<file path="src/rtl/mux_scan_pkg.sv">
// Shared encodings and sizes for the scanned 4:1 mux capture controller.
package mux_scan_pkg;

  localparam int NUM_CH = 4;
  localparam int IDX_W  = 2;

  typedef enum logic [1:0] {
    IDLE = 2'd0,
    SCAN = 2'd1,
    HOLD = 2'd2
  } state_t;

endpackage

</file>
<file path="src/rtl/mux_scan_ctrl_if.sv">
// Select/sample/handshake bundle between the scan controller and its environment.
interface mux_scan_ctrl_if;
  import mux_scan_pkg::*;

  logic              START;
  logic              CONT;
  logic              SEL0;
  logic              SEL1;
  logic              MUX_OUT;
  logic [NUM_CH-1:0] WORD;
  logic              VALID;
  logic              READY;
  logic              BUSY;

  modport master (
    input  START, CONT, MUX_OUT, READY,
    output SEL0, SEL1, WORD, VALID, BUSY
  );

  modport slave (
    output START, CONT, MUX_OUT, READY,
    input  SEL0, SEL1, WORD, VALID, BUSY
  );

endinterface

</file>
<file path="src/rtl/mux_scan_ctrl_settle_timer.sv">
// Per-channel settle counter: done is high in the last cycle of a channel window.
module settle_timer #(
  parameter int SETTLE = 1,
  parameter int CNT_W  = 4
) (
  input  logic clk,
  input  logic rst_n,
  input  logic clear,
  input  logic enable,
  output logic done
);

  logic [CNT_W-1:0] cnt_q;
  logic [CNT_W-1:0] cnt_d;

  assign done = (cnt_q == CNT_W'(SETTLE));

  // Wraps to zero on done so back-to-back windows need no explicit clear.
  always_comb begin
    cnt_d = cnt_q;
    if (clear) begin
      cnt_d = '0;
    end else if (enable) begin
      cnt_d = done ? '0 : cnt_q + 1'b1;
    end
  end

  always_ff @(posedge clk) begin
    if (!rst_n) begin
      cnt_q <= '0;
    end else begin
      cnt_q <= cnt_d;
    end
  end

endmodule

</file>
<file path="src/rtl/mux_scan_ctrl.sv">
// Steps the mux select through all channels, samples each after settling,
// and offers the assembled word downstream over VALID/READY.
module mux_scan_ctrl
  import mux_scan_pkg::*;
#(
  parameter int SETTLE = 1,
  parameter int CNT_W  = 4
) (
  input  logic            CLK,
  input  logic            RST_N,
  mux_scan_ctrl_if.master bus
);

  state_t            state_q, state_d;
  logic [IDX_W-1:0]  idx_q,   idx_d;
  logic [IDX_W-1:0]  sel_q,   sel_d;
  logic [NUM_CH-1:0] word_q,  word_d;
  logic              valid_q, valid_d;
  logic              busy_q,  busy_d;

  logic timer_clear;
  logic timer_en;
  logic timer_done;

  settle_timer #(
    .SETTLE (SETTLE),
    .CNT_W  (CNT_W)
  ) u_settle_timer (
    .clk    (CLK),
    .rst_n  (RST_N),
    .clear  (timer_clear),
    .enable (timer_en),
    .done   (timer_done)
  );

  always_comb begin
    state_d     = state_q;
    idx_d       = idx_q;
    sel_d       = sel_q;
    word_d      = word_q;
    valid_d     = valid_q;
    busy_d      = busy_q;
    timer_clear = 1'b0;
    timer_en    = 1'b0;

    unique case (state_q)
      IDLE: begin
        if (bus.START) begin
          state_d     = SCAN;
          idx_d       = '0;
          sel_d       = '0;
          busy_d      = 1'b1;
          timer_clear = 1'b1;
        end
      end

      SCAN: begin
        timer_en = 1'b1;
        if (timer_done) begin
          word_d[idx_q] = bus.MUX_OUT;
          idx_d         = idx_q + 1'b1;
          if (idx_q == IDX_W'(NUM_CH - 1)) begin
            state_d = HOLD;
            valid_d = 1'b1;
            busy_d  = 1'b0;
            sel_d   = '0;
          end else begin
            sel_d = idx_q + 1'b1;
          end
        end
      end

      HOLD: begin
        // In continuous mode the handshake edge doubles as the next start.
        if (bus.READY) begin
          valid_d = 1'b0;
          if (bus.CONT) begin
            state_d     = SCAN;
            idx_d       = '0;
            sel_d       = '0;
            busy_d      = 1'b1;
            timer_clear = 1'b1;
          end else begin
            state_d = IDLE;
          end
        end
      end

      default: begin
        state_d = IDLE;
        idx_d   = '0;
        sel_d   = '0;
        valid_d = 1'b0;
        busy_d  = 1'b0;
      end
    endcase
  end

  always_ff @(posedge CLK) begin
    if (!RST_N) begin
      state_q <= IDLE;
      idx_q   <= '0;
      sel_q   <= '0;
      word_q  <= '0;
      valid_q <= 1'b0;
      busy_q  <= 1'b0;
    end else begin
      state_q <= state_d;
      idx_q   <= idx_d;
      sel_q   <= sel_d;
      word_q  <= word_d;
      valid_q <= valid_d;
      busy_q  <= busy_d;
    end
  end

  assign bus.SEL0  = sel_q[0];
  assign bus.SEL1  = sel_q[1];
  assign bus.WORD  = word_q;
  assign bus.VALID = valid_q;
  assign bus.BUSY  = busy_q;

endmodule

</file>
<file path="src/flat_wrapper.sv">
// flat-port wrapper written by rule: the top's interface ports become plain ports
module mux_scan_ctrl_flat import mux_scan_pkg::*;
#(
  parameter int SETTLE = 1,
  parameter int CNT_W  = 4
)
  (CLK, RST_N, bus_START, bus_CONT, bus_MUX_OUT, bus_READY, bus_SEL0, bus_SEL1, bus_WORD, bus_VALID, bus_BUSY);
  mux_scan_ctrl_if bus_i ();
  input  logic CLK;
  input  logic RST_N;
  input wire logic [$bits(bus_i.START)-1:0] bus_START;
  input wire logic [$bits(bus_i.CONT)-1:0] bus_CONT;
  input wire logic [$bits(bus_i.MUX_OUT)-1:0] bus_MUX_OUT;
  input wire logic [$bits(bus_i.READY)-1:0] bus_READY;
  output wire logic [$bits(bus_i.SEL0)-1:0] bus_SEL0;
  output wire logic [$bits(bus_i.SEL1)-1:0] bus_SEL1;
  output wire logic [$bits(bus_i.WORD)-1:0] bus_WORD;
  output wire logic [$bits(bus_i.VALID)-1:0] bus_VALID;
  output wire logic [$bits(bus_i.BUSY)-1:0] bus_BUSY;
  assign bus_i.START = bus_START;
  assign bus_i.CONT = bus_CONT;
  assign bus_i.MUX_OUT = bus_MUX_OUT;
  assign bus_i.READY = bus_READY;
  assign bus_SEL0 = bus_i.SEL0;
  assign bus_SEL1 = bus_i.SEL1;
  assign bus_WORD = bus_i.WORD;
  assign bus_VALID = bus_i.VALID;
  assign bus_BUSY = bus_i.BUSY;
  mux_scan_ctrl #(.SETTLE(SETTLE), .CNT_W(CNT_W)) u_core (.CLK(CLK), .RST_N(RST_N), .bus(bus_i));
endmodule
</file>
<file path="config.mk">
export PLATFORM = asap7
export DESIGN_NAME = mux_scan_ctrl_flat
export DESIGN_NICKNAME = d
export VERILOG_FILES = /design/src/rtl/mux_scan_pkg.sv /design/src/rtl/mux_scan_ctrl_if.sv /design/src/rtl/mux_scan_ctrl_settle_timer.sv /design/src/rtl/mux_scan_ctrl.sv /design/src/flat_wrapper.sv
export SDC_FILE = /design/constraint.sdc
export NUM_CORES = 1
export LEC_CHECK = 0
export BUFFER_PORTS_ARGS = -buffer_cell BUFx2_ASAP7_75t_R
export CORE_UTILIZATION = 41
export CORNER = BC
export DETAILED_ROUTE_END_ITERATION = 12
export PLACE_DENSITY = 0.75
export SYNTH_ARGS = -nofsm -noshare
export SYNTH_HDL_FRONTEND = slang
export SYNTH_HIERARCHICAL = 1
export SYNTH_MINIMUM_KEEP_SIZE = 0
export SYNTH_SLANG_ARGS = --single-unit
</file>
<file path="constraint.sdc">
# times in ps, capacitances in fF
create_clock -name CLK -period 240 [get_ports CLK]
set_input_delay 12 -clock CLK [delete_from_list [all_inputs] [get_ports CLK]]
set_output_delay 12 -clock CLK [all_outputs]
set_load 1 [all_outputs]
</file>
==> flow_metrics.tcl, run 1 <==
set metrics [dict create \
    cts-root-to-sink-buffers 2 \
    crit-reg2reg-launch "u_core/u_settle_timer/cnt_q[0]" \
    synth_area_per_cell_um2 0.123 \
    reg2reg_to "u_core/u_settle_timer/cnt_q[3]" \
    final-max-slew-violation-count 0 \
    grt_pass1_wl_um 318 \
    hold_path.class "in -> reg" \
    fmaxAchievable_mhz 4640 \
    synth.cell_area_um2 10.8 \
    critical_path_class "reg -> reg" \
    post_synth_num_cell_types 24 \
    finalHoldViolations 0 \
    critical_path.cell_chain "INVx3 > AND4x1 > INVx1 > AND3x1 > NOR3x1 > AND2x2 > INVx1 > AND2x2 > AND3x2" \
    worst_path_max_delay_cell "DFFHQNx1_ASAP7_75t_R" \
    global_route.overflow_total 0 \
    syn-instance-count 88 \
    netSwitchingFraction 0.296 \
    mostFrequentLayoutCells "INVx1_ASAP7_75t_R, BUFx2_ASAP7_75t_R, DFFHQNx1_ASAP7_75t_R" \
    critical_path.max_fanout 5 \
    end_kind "register" \
    cts_tree "done" \
    setup_violations 0 \
    route.detailed.vias_per_inst 5.81 \
    floorplan.initialDensity 0.437 \
    first_global_vias 753 \
    yosys_warnings 34 \
    hold-path-endpoint "u_core/bus.WORD[2]" \
    vdd.ir_drop.worst_mv 5.62 \
    area_of_all_placed_cells_without_fillers_um2 13.0 \
    whs_ps 2.21 \
    syn_nets 94 \
    grt_use_total 0.0483 \
    antenna-diode-count 0 \
    p_switching_uw 59.6 \
    power_leakage_nw 7.82 \
    timing.critical_path.from_type "register" \
    clock_latency_ps 32 \
    core-area_um2 24.7 \
    floorplan.die_area_um2 50.8 \
    drive_above_1_share 0.433 \
    postSynthRegisterBits 14 \
    area.sequential_um2 4.08 \
    timing_worst_slew_pin_value_ps 51.2 \
    pin_count 14 \
    cts_made_buffers 3 \
    post-route-period-util 0.897 \
    status "finished clean" \
    pwr-share-comb 0.222 \
    hp-start "bus_MUX_OUT" \
    finalWorstPathRequiredPeriod_ps 215 \
    initialDrtViolationCount 5 \
    cts_resized 0 \
    fin_worst_skew_ps 1.91 \
    hold-path-cell-count 2 \
    placed_cell_area_um2 12.7 \
    reg2reg_setup_slack_ps 25 \
    timing.critical_path.required_ps 265 \
    setup-tns-final_ps 0 \
    numPortBuffers 13 \
    synth_seq_area_share 0.378 \
    ctsHoldBuffers 0 \
    power.sequential.fraction 0.495 \
    final_antenna_net_count 0 \
    worst_slew_margin_rel 0.840 \
    max-cap-violations 0 \
    rows 18 \
    timing.critical_path.arrival_ps 240 \
    detailroute.via_count 814 \
    routability_congestion_estimate_from_global_placement 0.483 \
    reg2regPathDepth 9 \
    cts.reportedPaths.clkPinSlew_ps 19 \
    p_clk_frac 0.283 \
    cts-htree-levels 1 \
    die_h_um 7.13 \
    grt_setup_unrepaired "false" \
    multiInputGateArea_um2 5.54 \
    die-width_um 7.13 \
    dp_hpwl_um 134 \
    route.detailed.drc 0 \
    internal_power_uw 142 \
    totalWireLength_um 185 \
    fin_nets 111 \
    p_per_area_nw_per_um2 15500 \
    route.detailed.wl_per_inst_um 1.32 \
    layout.cells.most_common "INVx1_ASAP7_75t_R" \
    clock-root-buffer "BUFx2_ASAP7_75t_R" \
    critical_path.max_stage_delay_ps 52 \
    clock_sinks 14 \
    fillerInstances 121 \
    grt_start_max_net_pins 14 \
    postCtsSetupBuffers 0 \
    detailedRoute.firstPassIterationCount 2 \
    area_overhead_vs_synth_pct 20.9 \
]
==> cell families (layout without fill, tap and decap cells) <==
group / after synthesis / count (layout) / synth area share
DFF: 14 / 14 / 0.378
and+or+nand+nor: 32 / 32 / 0.289
buffers and inverters: 23 / 39 / 0.108
AOI/OAI and AO/OA: 19 / 19 / 0.224
==> worst max-delay path: cells and delay by family (launching register included) <==
family,cells,cell delay [ps]
DFF,1,52
and+or+nand+nor,6,122
buffers and inverters,3,33
==> metal layers <==
| metal | vias to the layer above | wire length, um | GRT usage |
|---|---|---|---|
| M7 | - | 0 | 0 |
| M6 | 0 | 0 | 0 |
| M5 | 0 | 3 | 0.0127 |
| M4 | 6 | 20 | 0.0289 |
| M3 | 39 | 80 | 0.0836 |
| M2 | 430 | 81 | 0.113 |
| M1 | 339 | - | - |
==> cells in the mapped netlist, drive strengths merged <==
master	count	area, um2
OA21	5	0.510
DFFHQN	14	4.08
NAND2	4	0.350
NOR3	1	0.160
AO22	1	0.131
AND4	2	0.204
OR3	3	0.262
AO31	2	0.467
BUF	2	0.160
OR5	4	0.467
AO21	1	0.0875
OA211	9	1.05
OR4	4	0.423
AND3	7	0.642
AOI211	1	0.175
AND2	5	0.437
INV	21	1.01
NOR2	2	0.175
==> power groups by stage <==
stage          logic, mW  clock network, mW  registers (mW)
2_1_floorplan     0.0384                  0           0.102
3_3_place_gp      0.0440                  0           0.103
3_5_place_dp      0.0445                  0           0.103
4_1_cts           0.0447             0.0579          0.0997
5_1_grt           0.0467             0.0604           0.100
6_report          0.0448             0.0571          0.0997
==> sequential cells by signal (all words and copies together) (netlist names) <==
register and count:
u_core/u_settle_timer/cnt_q 4, u_core/bus.VALID 1, u_core/idx_q 2, u_core/bus.WORD 4, u_core/state_q 2, u_core/bus.BUSY 1
==> worst max path at each step <==
stage                                   startpoint                        endpoint  slack (ps)  cells after the start
CTS                 u_core/u_settle_timer/cnt_q[0]  u_core/u_settle_timer/cnt_q[3]          26                      9
detailed placement  u_core/u_settle_timer/cnt_q[0]  u_core/u_settle_timer/cnt_q[3]          23                      9
finish              u_core/u_settle_timer/cnt_q[0]  u_core/u_settle_timer/cnt_q[3]          25                      9
global placement    u_core/u_settle_timer/cnt_q[0]  u_core/u_settle_timer/cnt_q[3]          27                      9
global route        u_core/u_settle_timer/cnt_q[0]  u_core/u_settle_timer/cnt_q[2]          18                      9
floorplan           u_core/u_settle_timer/cnt_q[0]  u_core/u_settle_timer/cnt_q[2]          34                      9
==> final cells by class <==
class	instances	area share
Timing Repair Buffer	14	0.0793
Sequential cell	14	0.313
Tap cell	36	0.0804
Inverter	21	0.0771
Clock buffer	4	0.0257
Multi-Input combinational cell	51	0.425
==> per-stage QoR <==
| step | power, mW | worst slack [ps] | utilization | std cells |
|---|---|---|---|---|
| 5_1_grt | 0.207 | 18.4 | 0.529 | 140 |
| 6_report | 0.202 | 24.7 | 0.529 | 140 |
| 3_3_place_gp | 0.147 | 26.9 | 0.515 | 136 |
| 3_5_place_dp | 0.148 | 22.6 | 0.515 | 136 |
| 4_1_cts | 0.202 | 25.9 | 0.529 | 140 |
| 2_1_floorplan | 0.140 | 33.7 | - | 88 |
No activity file was read; power rests on OpenSTA's default activity.
==> run 2: changes to the inputs <==
--- a/config.mk
+++ b/config.mk
@@ -9,6 +9,7 @@
 export CORE_UTILIZATION = 41
 export CORNER = BC
 export DETAILED_ROUTE_END_ITERATION = 12
+export MAX_ROUTING_LAYER = M5
 export PLACE_DENSITY = 0.75
 export SYNTH_ARGS = -nofsm -noshare
 export SYNTH_HDL_FRONTEND = slang
==> run 2 against run 1 <==
Effect of this change:
- final area unchanged
- critical endpoint unchanged
- clock-buffer cell count unchanged
- via count decreased by 1.7%
==> flow_metrics.tcl, run 2 (synthesis gave the netlist of run 1 again) <==
set metrics [dict create \
    totalWireLength_um 178 \
    drive_above_1_share 0.433 \
    worst_slew_margin_rel 0.840 \
    post-route-period-util 0.891 \
    layout.cells.most_common "INVx1_ASAP7_75t_R" \
    rows 18 \
    power_leakage_nw 7.82 \
    cts_resized 0 \
    status "finished clean" \
    cpLargestDelayFamily "simple AND/OR/NAND/NOR gates" \
    dp_hpwl_um 135 \
    timing.critical_path.from_type "register" \
    timing.critical_path.arrival_ps 239 \
    wirelength_m2_um 84 \
    end_kind "register" \
    clock_sinks 14 \
    finalWorstPathRequiredPeriod_ps 214 \
    reg2reg_to "u_core/u_settle_timer/cnt_q[3]" \
    placed_cell_area_um2 12.7 \
    reg2regPathDepth 9 \
    whs_ps 2.25 \
    area_overhead_vs_synth_pct 20.9 \
    detailroute.via_count 800 \
    cts_made_buffers 3 \
    die-width_um 7.13 \
    grt_use_total 0.0602 \
    internal_power_uw 142 \
    mostFrequentLayoutCells "INVx1_ASAP7_75t_R, BUFx2_ASAP7_75t_R, DFFHQNx1_ASAP7_75t_R" \
    numPortBuffers 13 \
    reg2reg_setup_slack_ps 26 \
    clock_latency_ps 31 \
    postCtsSetupBuffers 0 \
    clock-root-buffer "BUFx2_ASAP7_75t_R" \
    hold-path-endpoint "u_core/bus.WORD[1]" \
    critical_path_class "reg -> reg" \
    timing.critical_path.required_ps 265 \
    grt_setup_unrepaired "false" \
    fin_worst_skew_ps 1.99 \
    setup-tns-final_ps 0 \
    layout.core_utilization 0.529 \
    final-max-slew-violation-count 0 \
    finalHoldViolations 0 \
    p_clk_frac 0.281 \
    p_per_area_nw_per_um2 15400 \
    power.sequential.fraction 0.496 \
    netSwitchingFraction 0.293 \
    hold_path.class "in -> reg" \
    crit-reg2reg-launch "u_core/u_settle_timer/cnt_q[0]" \
    cts-htree-levels 1 \
    floorplan.initialDensity 0.437 \
    die_h_um 7.13 \
    initialDrtViolationCount 20 \
    hp-start "bus_MUX_OUT" \
    vdd.ir_drop.worst_mv 5.05 \
    route.m4.wl_um 14 \
    core-area_um2 24.7 \
    critical_path.cell_chain "INVx3 > AND4x1 > INVx1 > AND3x1 > NOR3x1 > AND2x2 > INVx1 > AND2x2 > AND3x2" \
    area_of_all_placed_cells_without_fillers_um2 13.0 \
    fin_nets 111 \
    hold-path-cell-count 2 \
    routability_congestion_estimate_from_global_placement 0.533 \
    pwr-share-comb 0.223 \
    global_route.overflow_total 0 \
    cp.buffers_inverters 3 \
    route.detailed.vias_per_inst 5.71 \
    pin_count 14 \
    timing.critical_path.depth 9 \
    p_switching_uw 58.9 \
    final_antenna_net_count 0 \
    worst_path_max_delay_cell "DFFHQNx1_ASAP7_75t_R" \
    fillerInstances 132 \
    grt_start_max_net_pins 14 \
    antenna-diode-count 0 \
    critical_path.max_fanout 5 \
    cts-root-to-sink-buffers 2 \
    cts.reportedPaths.clkPinSlew_ps 20 \
    setup_violations 0 \
    route.detailed.drc 0 \
    grt_pass1_wl_um 304 \
    route.detailed.wl_per_inst_um 1.27 \
    fmaxAchievable_mhz 4680 \
    first_global_vias 720 \
    detailedRoute.firstPassIterationCount 3 \
    max-cap-violations 0 \
    wl_m3_um 75 \
    cts_tree "done" \
    critical_path.max_stage_delay_ps 52 \
    ctsHoldBuffers 0 \
    floorplan.die_area_um2 50.8 \
    timing_worst_slew_pin_value_ps 51.3 \
]
[run 2: power groups by stage]
stage               logic [mW]  registers [mW]  clock network, mW
floorplan               0.0384           0.102                  0
global placement        0.0441           0.103                  0
detailed placement      0.0446           0.103                  0
CTS                     0.0448          0.0997             0.0571
global route            0.0466           0.100             0.0597
finish                  0.0447          0.0997             0.0565
[run 2: stage by stage]
stage	instances	worst slack, ps	total power [mW]
after floorplan	88	33.7	0.140
after global placement	136	26.8	0.147
after detailed placement	136	23.0	0.148
after CTS	140	27.3	0.202
after global routing	140	20.2	0.206
final	140	26.2	0.201
[run 2: cell type report]
cell class	count	area (um2)	area share
clock buffers	4	0.335	0.0257
multi-input cells	51	5.54	0.425
repair buffers	14	1.04	0.0793
flip-flops and latches	14	4.08	0.313
inverters	21	1.01	0.0771
well taps	36	1.05	0.0804
[run 2: per-layer routing]
layer / track usage / share of wire
M5: 0.0144 / 0.017
M4: 0.0182 / 0.079
M3: 0.0761 / 0.42
M2: 0.120 / 0.47
M7: - / 0
M6: - / 0
[run 2: worst max path at each step]
stage | from | endpoint | slack, ps
2_1_floorplan | u_core/u_settle_timer/cnt_q[0] | u_core/u_settle_timer/cnt_q[2] | 34
3_5_place_dp | u_core/u_settle_timer/cnt_q[0] | u_core/u_settle_timer/cnt_q[3] | 23
6_report | u_core/u_settle_timer/cnt_q[0] | u_core/u_settle_timer/cnt_q[3] | 26
4_1_cts | u_core/u_settle_timer/cnt_q[0] | u_core/u_settle_timer/cnt_q[3] | 27
5_1_grt | u_core/u_settle_timer/cnt_q[0] | u_core/u_settle_timer/cnt_q[3] | 20
3_3_place_gp | u_core/u_settle_timer/cnt_q[0] | u_core/u_settle_timer/cnt_q[3] | 27
==> run 3: changes to the inputs <==
--- a/config.mk
+++ b/config.mk
@@ -13,6 +13,4 @@
 export PLACE_DENSITY = 0.75
 export SYNTH_ARGS = -nofsm -noshare
 export SYNTH_HDL_FRONTEND = slang
-export SYNTH_HIERARCHICAL = 1
-export SYNTH_MINIMUM_KEEP_SIZE = 0
 export SYNTH_SLANG_ARGS = --single-unit
==> run 3 against run 2 <==
Effect of this change:
- register-to-register slack better by 33 ps
- flip-flop and latch count stayed put
- core utilization is 1.5 points lower
- first-iteration DRC count is 55% higher
- combinational power is 43% lower
- power is 17% lower
- largest cell class unchanged
- clock skew is 0.14 ps lower
- cell count is 4.3% lower
- clock-buffer cell count is 1 lower
- clock power is 21% lower
- die area is 0.28% lower
- largest power group unchanged
==> flow_metrics.tcl, run 3 <==
set metrics [dict create \
    status "finished clean" \
    post_synth_num_cell_types 25 \
    max-cap-violations 0 \
    cts-root-to-sink-buffers 2 \
    route.detailed.vias_per_inst 6.08 \
    worst_slew_margin_rel 0.781 \
    end_kind "register" \
    synth_largest_area_cell "DFFHQNx1_ASAP7_75t_R" \
    worst_setup_path_endpoint "u_core.bus.WORD[0]" \
    pin_count 14 \
    layout.cells.most_common "BUFx2_ASAP7_75t_R" \
    yosys_warnings 1 \
    fmaxAchievable_mhz 5520 \
    rows 18 \
    initialDrtViolationCount 31 \
    setup_violations 0 \
    hold_path.class "in -> reg" \
    critical_path.max_fanout 10 \
    grt_pass1_wl_um 312 \
    reg2reg_to "u_core.bus.WORD[0]" \
    die_h_um 7.12 \
    floorplan.die_area_um2 50.7 \
    global_route.overflow_total 0 \
    vdd.ir_drop.worst_mv 4.27 \
    antenna-diode-count 0 \
    grt_setup_unrepaired "false" \
    clock_latency_ps 31 \
    layout.core_utilization 0.514 \
    area_overhead_vs_synth_pct 17.9 \
    critical_path_class "reg -> reg" \
    synth_top_area_share 0.380 \
    finalHoldViolations 0 \
    whs_ps 1.09 \
    m2_usage 0.113 \
    yosys-top-cells-count "DFFHQNx1_ASAP7_75t_R, INVx1_ASAP7_75t_R, AND3x1_ASAP7_75t_R, AND2x2_ASAP7_75t_R, OA211x2_ASAP7_75t_R" \
    fillerInstances 147 \
    syn_nets 91 \
    route.detailed.drc 0 \
    final_antenna_net_count 0 \
    floorplan.initialDensity 0.436 \
    clock_sinks 14 \
    clock-root-buffer "BUFx2_ASAP7_75t_R" \
    die-width_um 7.12 \
    first_global_vias 737 \
    timing_worst_slew_pin_value_ps 70.2 \
    finalWorstPathRequiredPeriod_ps 181 \
    dp_hpwl_um 142 \
    grt_use_total 0.0634 \
    cts_resized 0 \
    numPortBuffers 13 \
    detailedRoute.firstPassIterationCount 2 \
    routability_congestion_estimate_from_global_placement 0.490 \
    synth_seq_area_share 0.380 \
    timing.critical_path.from_type "register" \
    cts_tree "done" \
    totalWireLength_um 182 \
    grt_util_m4 0.0184 \
    yosys.cell_count.top_type "DFFHQNx1_ASAP7_75t_R" \
    drive_above_1_share 0.367 \
    synth_area_per_cell_um2 0.126 \
    worstSetupStartpoint "u_core.state_q[1]" \
    grt_start_max_net_pins 12 \
    p_per_area_nw_per_um2 13100 \
    post-route-period-util 0.755 \
    mostFrequentLayoutCells "BUFx2_ASAP7_75t_R, DFFHQNx1_ASAP7_75t_R, INVx1_ASAP7_75t_R" \
    fin_worst_skew_ps 1.85 \
    grtUsagem3 0.0862 \
    crit-reg2reg-launch "u_core.state_q[1]" \
    setup-tns-final_ps 0 \
    grt_most_used_layer "M2" \
    syn-instance-count 85 \
    reg2regPathDepth 4 \
    final-max-slew-violation-count 0 \
    postCtsSetupBuffers 0 \
    power_leakage_nw 7.47 \
    route.detailed.wl_per_inst_um 1.36 \
    fin_nets 106 \
    synth_flop_cell "DFFHQNx1_ASAP7_75t_R" \
    reg2reg_setup_slack_ps 59 \
    cts-htree-levels 1 \
    design_power_total_uw 166 \
    cts.reportedPaths.clkPinSlew_ps 18 \
    synth.cell_area_um2 10.7 \
    core-area_um2 24.7 \
    ctsHoldBuffers 0 \
    synthTopCellsByArea "DFFHQNx1_ASAP7_75t_R, AND3x1_ASAP7_75t_R, OA211x2_ASAP7_75t_R" \
    timing.critical_path.arrival_ps 212 \
    cts_made_buffers 3 \
    timing.critical_path.required_ps 271 \
    postSynth.asyncResetShare 0 \
    detailroute.via_count 815 \
    postSynthRegisterBits 14 \
]
[run 3: cell types whose count changed in the layout (fill, tap and decap cells not counted), sizes merged, moves of 2 or more]
cell	before	now
AO21	1	4
OR5	4	2
AO221	0	2
AO31	2	0
OA21	5	3
OA211	9	5
AND4	2	4
INV	21	14
OA31	0	2
BUF	18	16
[run 3: worst max-delay path, cell delays in order (launching register included)]
cell                  delay, ps
DFFHQNx1_ASAP7_75t_R         68
INVx4_ASAP7_75t_R            10
OR5x2_ASAP7_75t_R            48
OR4x1_ASAP7_75t_R            28
OA211x2_ASAP7_75t_R          26
[run 3: worst min-delay path by stage]
stage	startpoint	to	slack, ps	depth (start not counted)
after global placement	RST_N	u_core.state_q[0]	36	2
after floorplan	RST_N	u_core.u_settle_timer.cnt_q[2]	25	2
after CTS	RST_N	u_core.sel_q[0]	0.6	2
after detailed placement	RST_N	u_core.sel_q[0]	36	2
final	RST_N	u_core.sel_q[0]	1	2
after global routing	RST_N	u_core.bus.WORD[2]	1	2
[run 3: cells by family after synthesis]
kind of cell / synth area share
buffers and inverters: 0.0882
AOI/OAI and AO/OA: 0.216
xor gates and xnor gates: 0.0299
and+or+nand+nor: 0.286
DFF: 0.380
[run 3: metal layers]
layer	vias to the layer above	wire length, um
M1	329	-
M2	440	80
M3	38	84
M4	8	12
M5	0	5
M6	0	0
M7	-	0
[run 3: metrics by stage]
stage / setup WS, ps / instances / cell area (um2)
6_report: 58.7 / 134 / 12.7
5_1_grt: 55.4 / 134 / 12.7
4_1_cts: 58.9 / 134 / 12.7
3_5_place_dp: 54.3 / 131 / 12.5
3_3_place_gp: 56.7 / 131 / 12.5
2_1_floorplan: 73.2 / 85 / 10.7
[run 3: final cells by class]
| cell class | count | area (um2) | share of cell area |
|---|---|---|---|
| Multi-Input combinational cell | 54 | 5.72 | 0.451 |
| Sequential cell | 14 | 4.08 | 0.322 |
| Tap cell | 36 | 1.05 | 0.0829 |
| Timing Repair Buffer | 13 | 0.948 | 0.0748 |
| Inverter | 14 | 0.656 | 0.0518 |
| Clock buffer | 3 | 0.219 | 0.0173 |
[run 3: report_power, final]
part           total [mW]  internal (mW)  leakage, nW  switching [mW]
combinational      0.0257         0.0123         5.05          0.0134
clock              0.0449         0.0170        0.130          0.0279
sequential         0.0954         0.0914         2.29         0.00393
total               0.166          0.121         7.47          0.0452
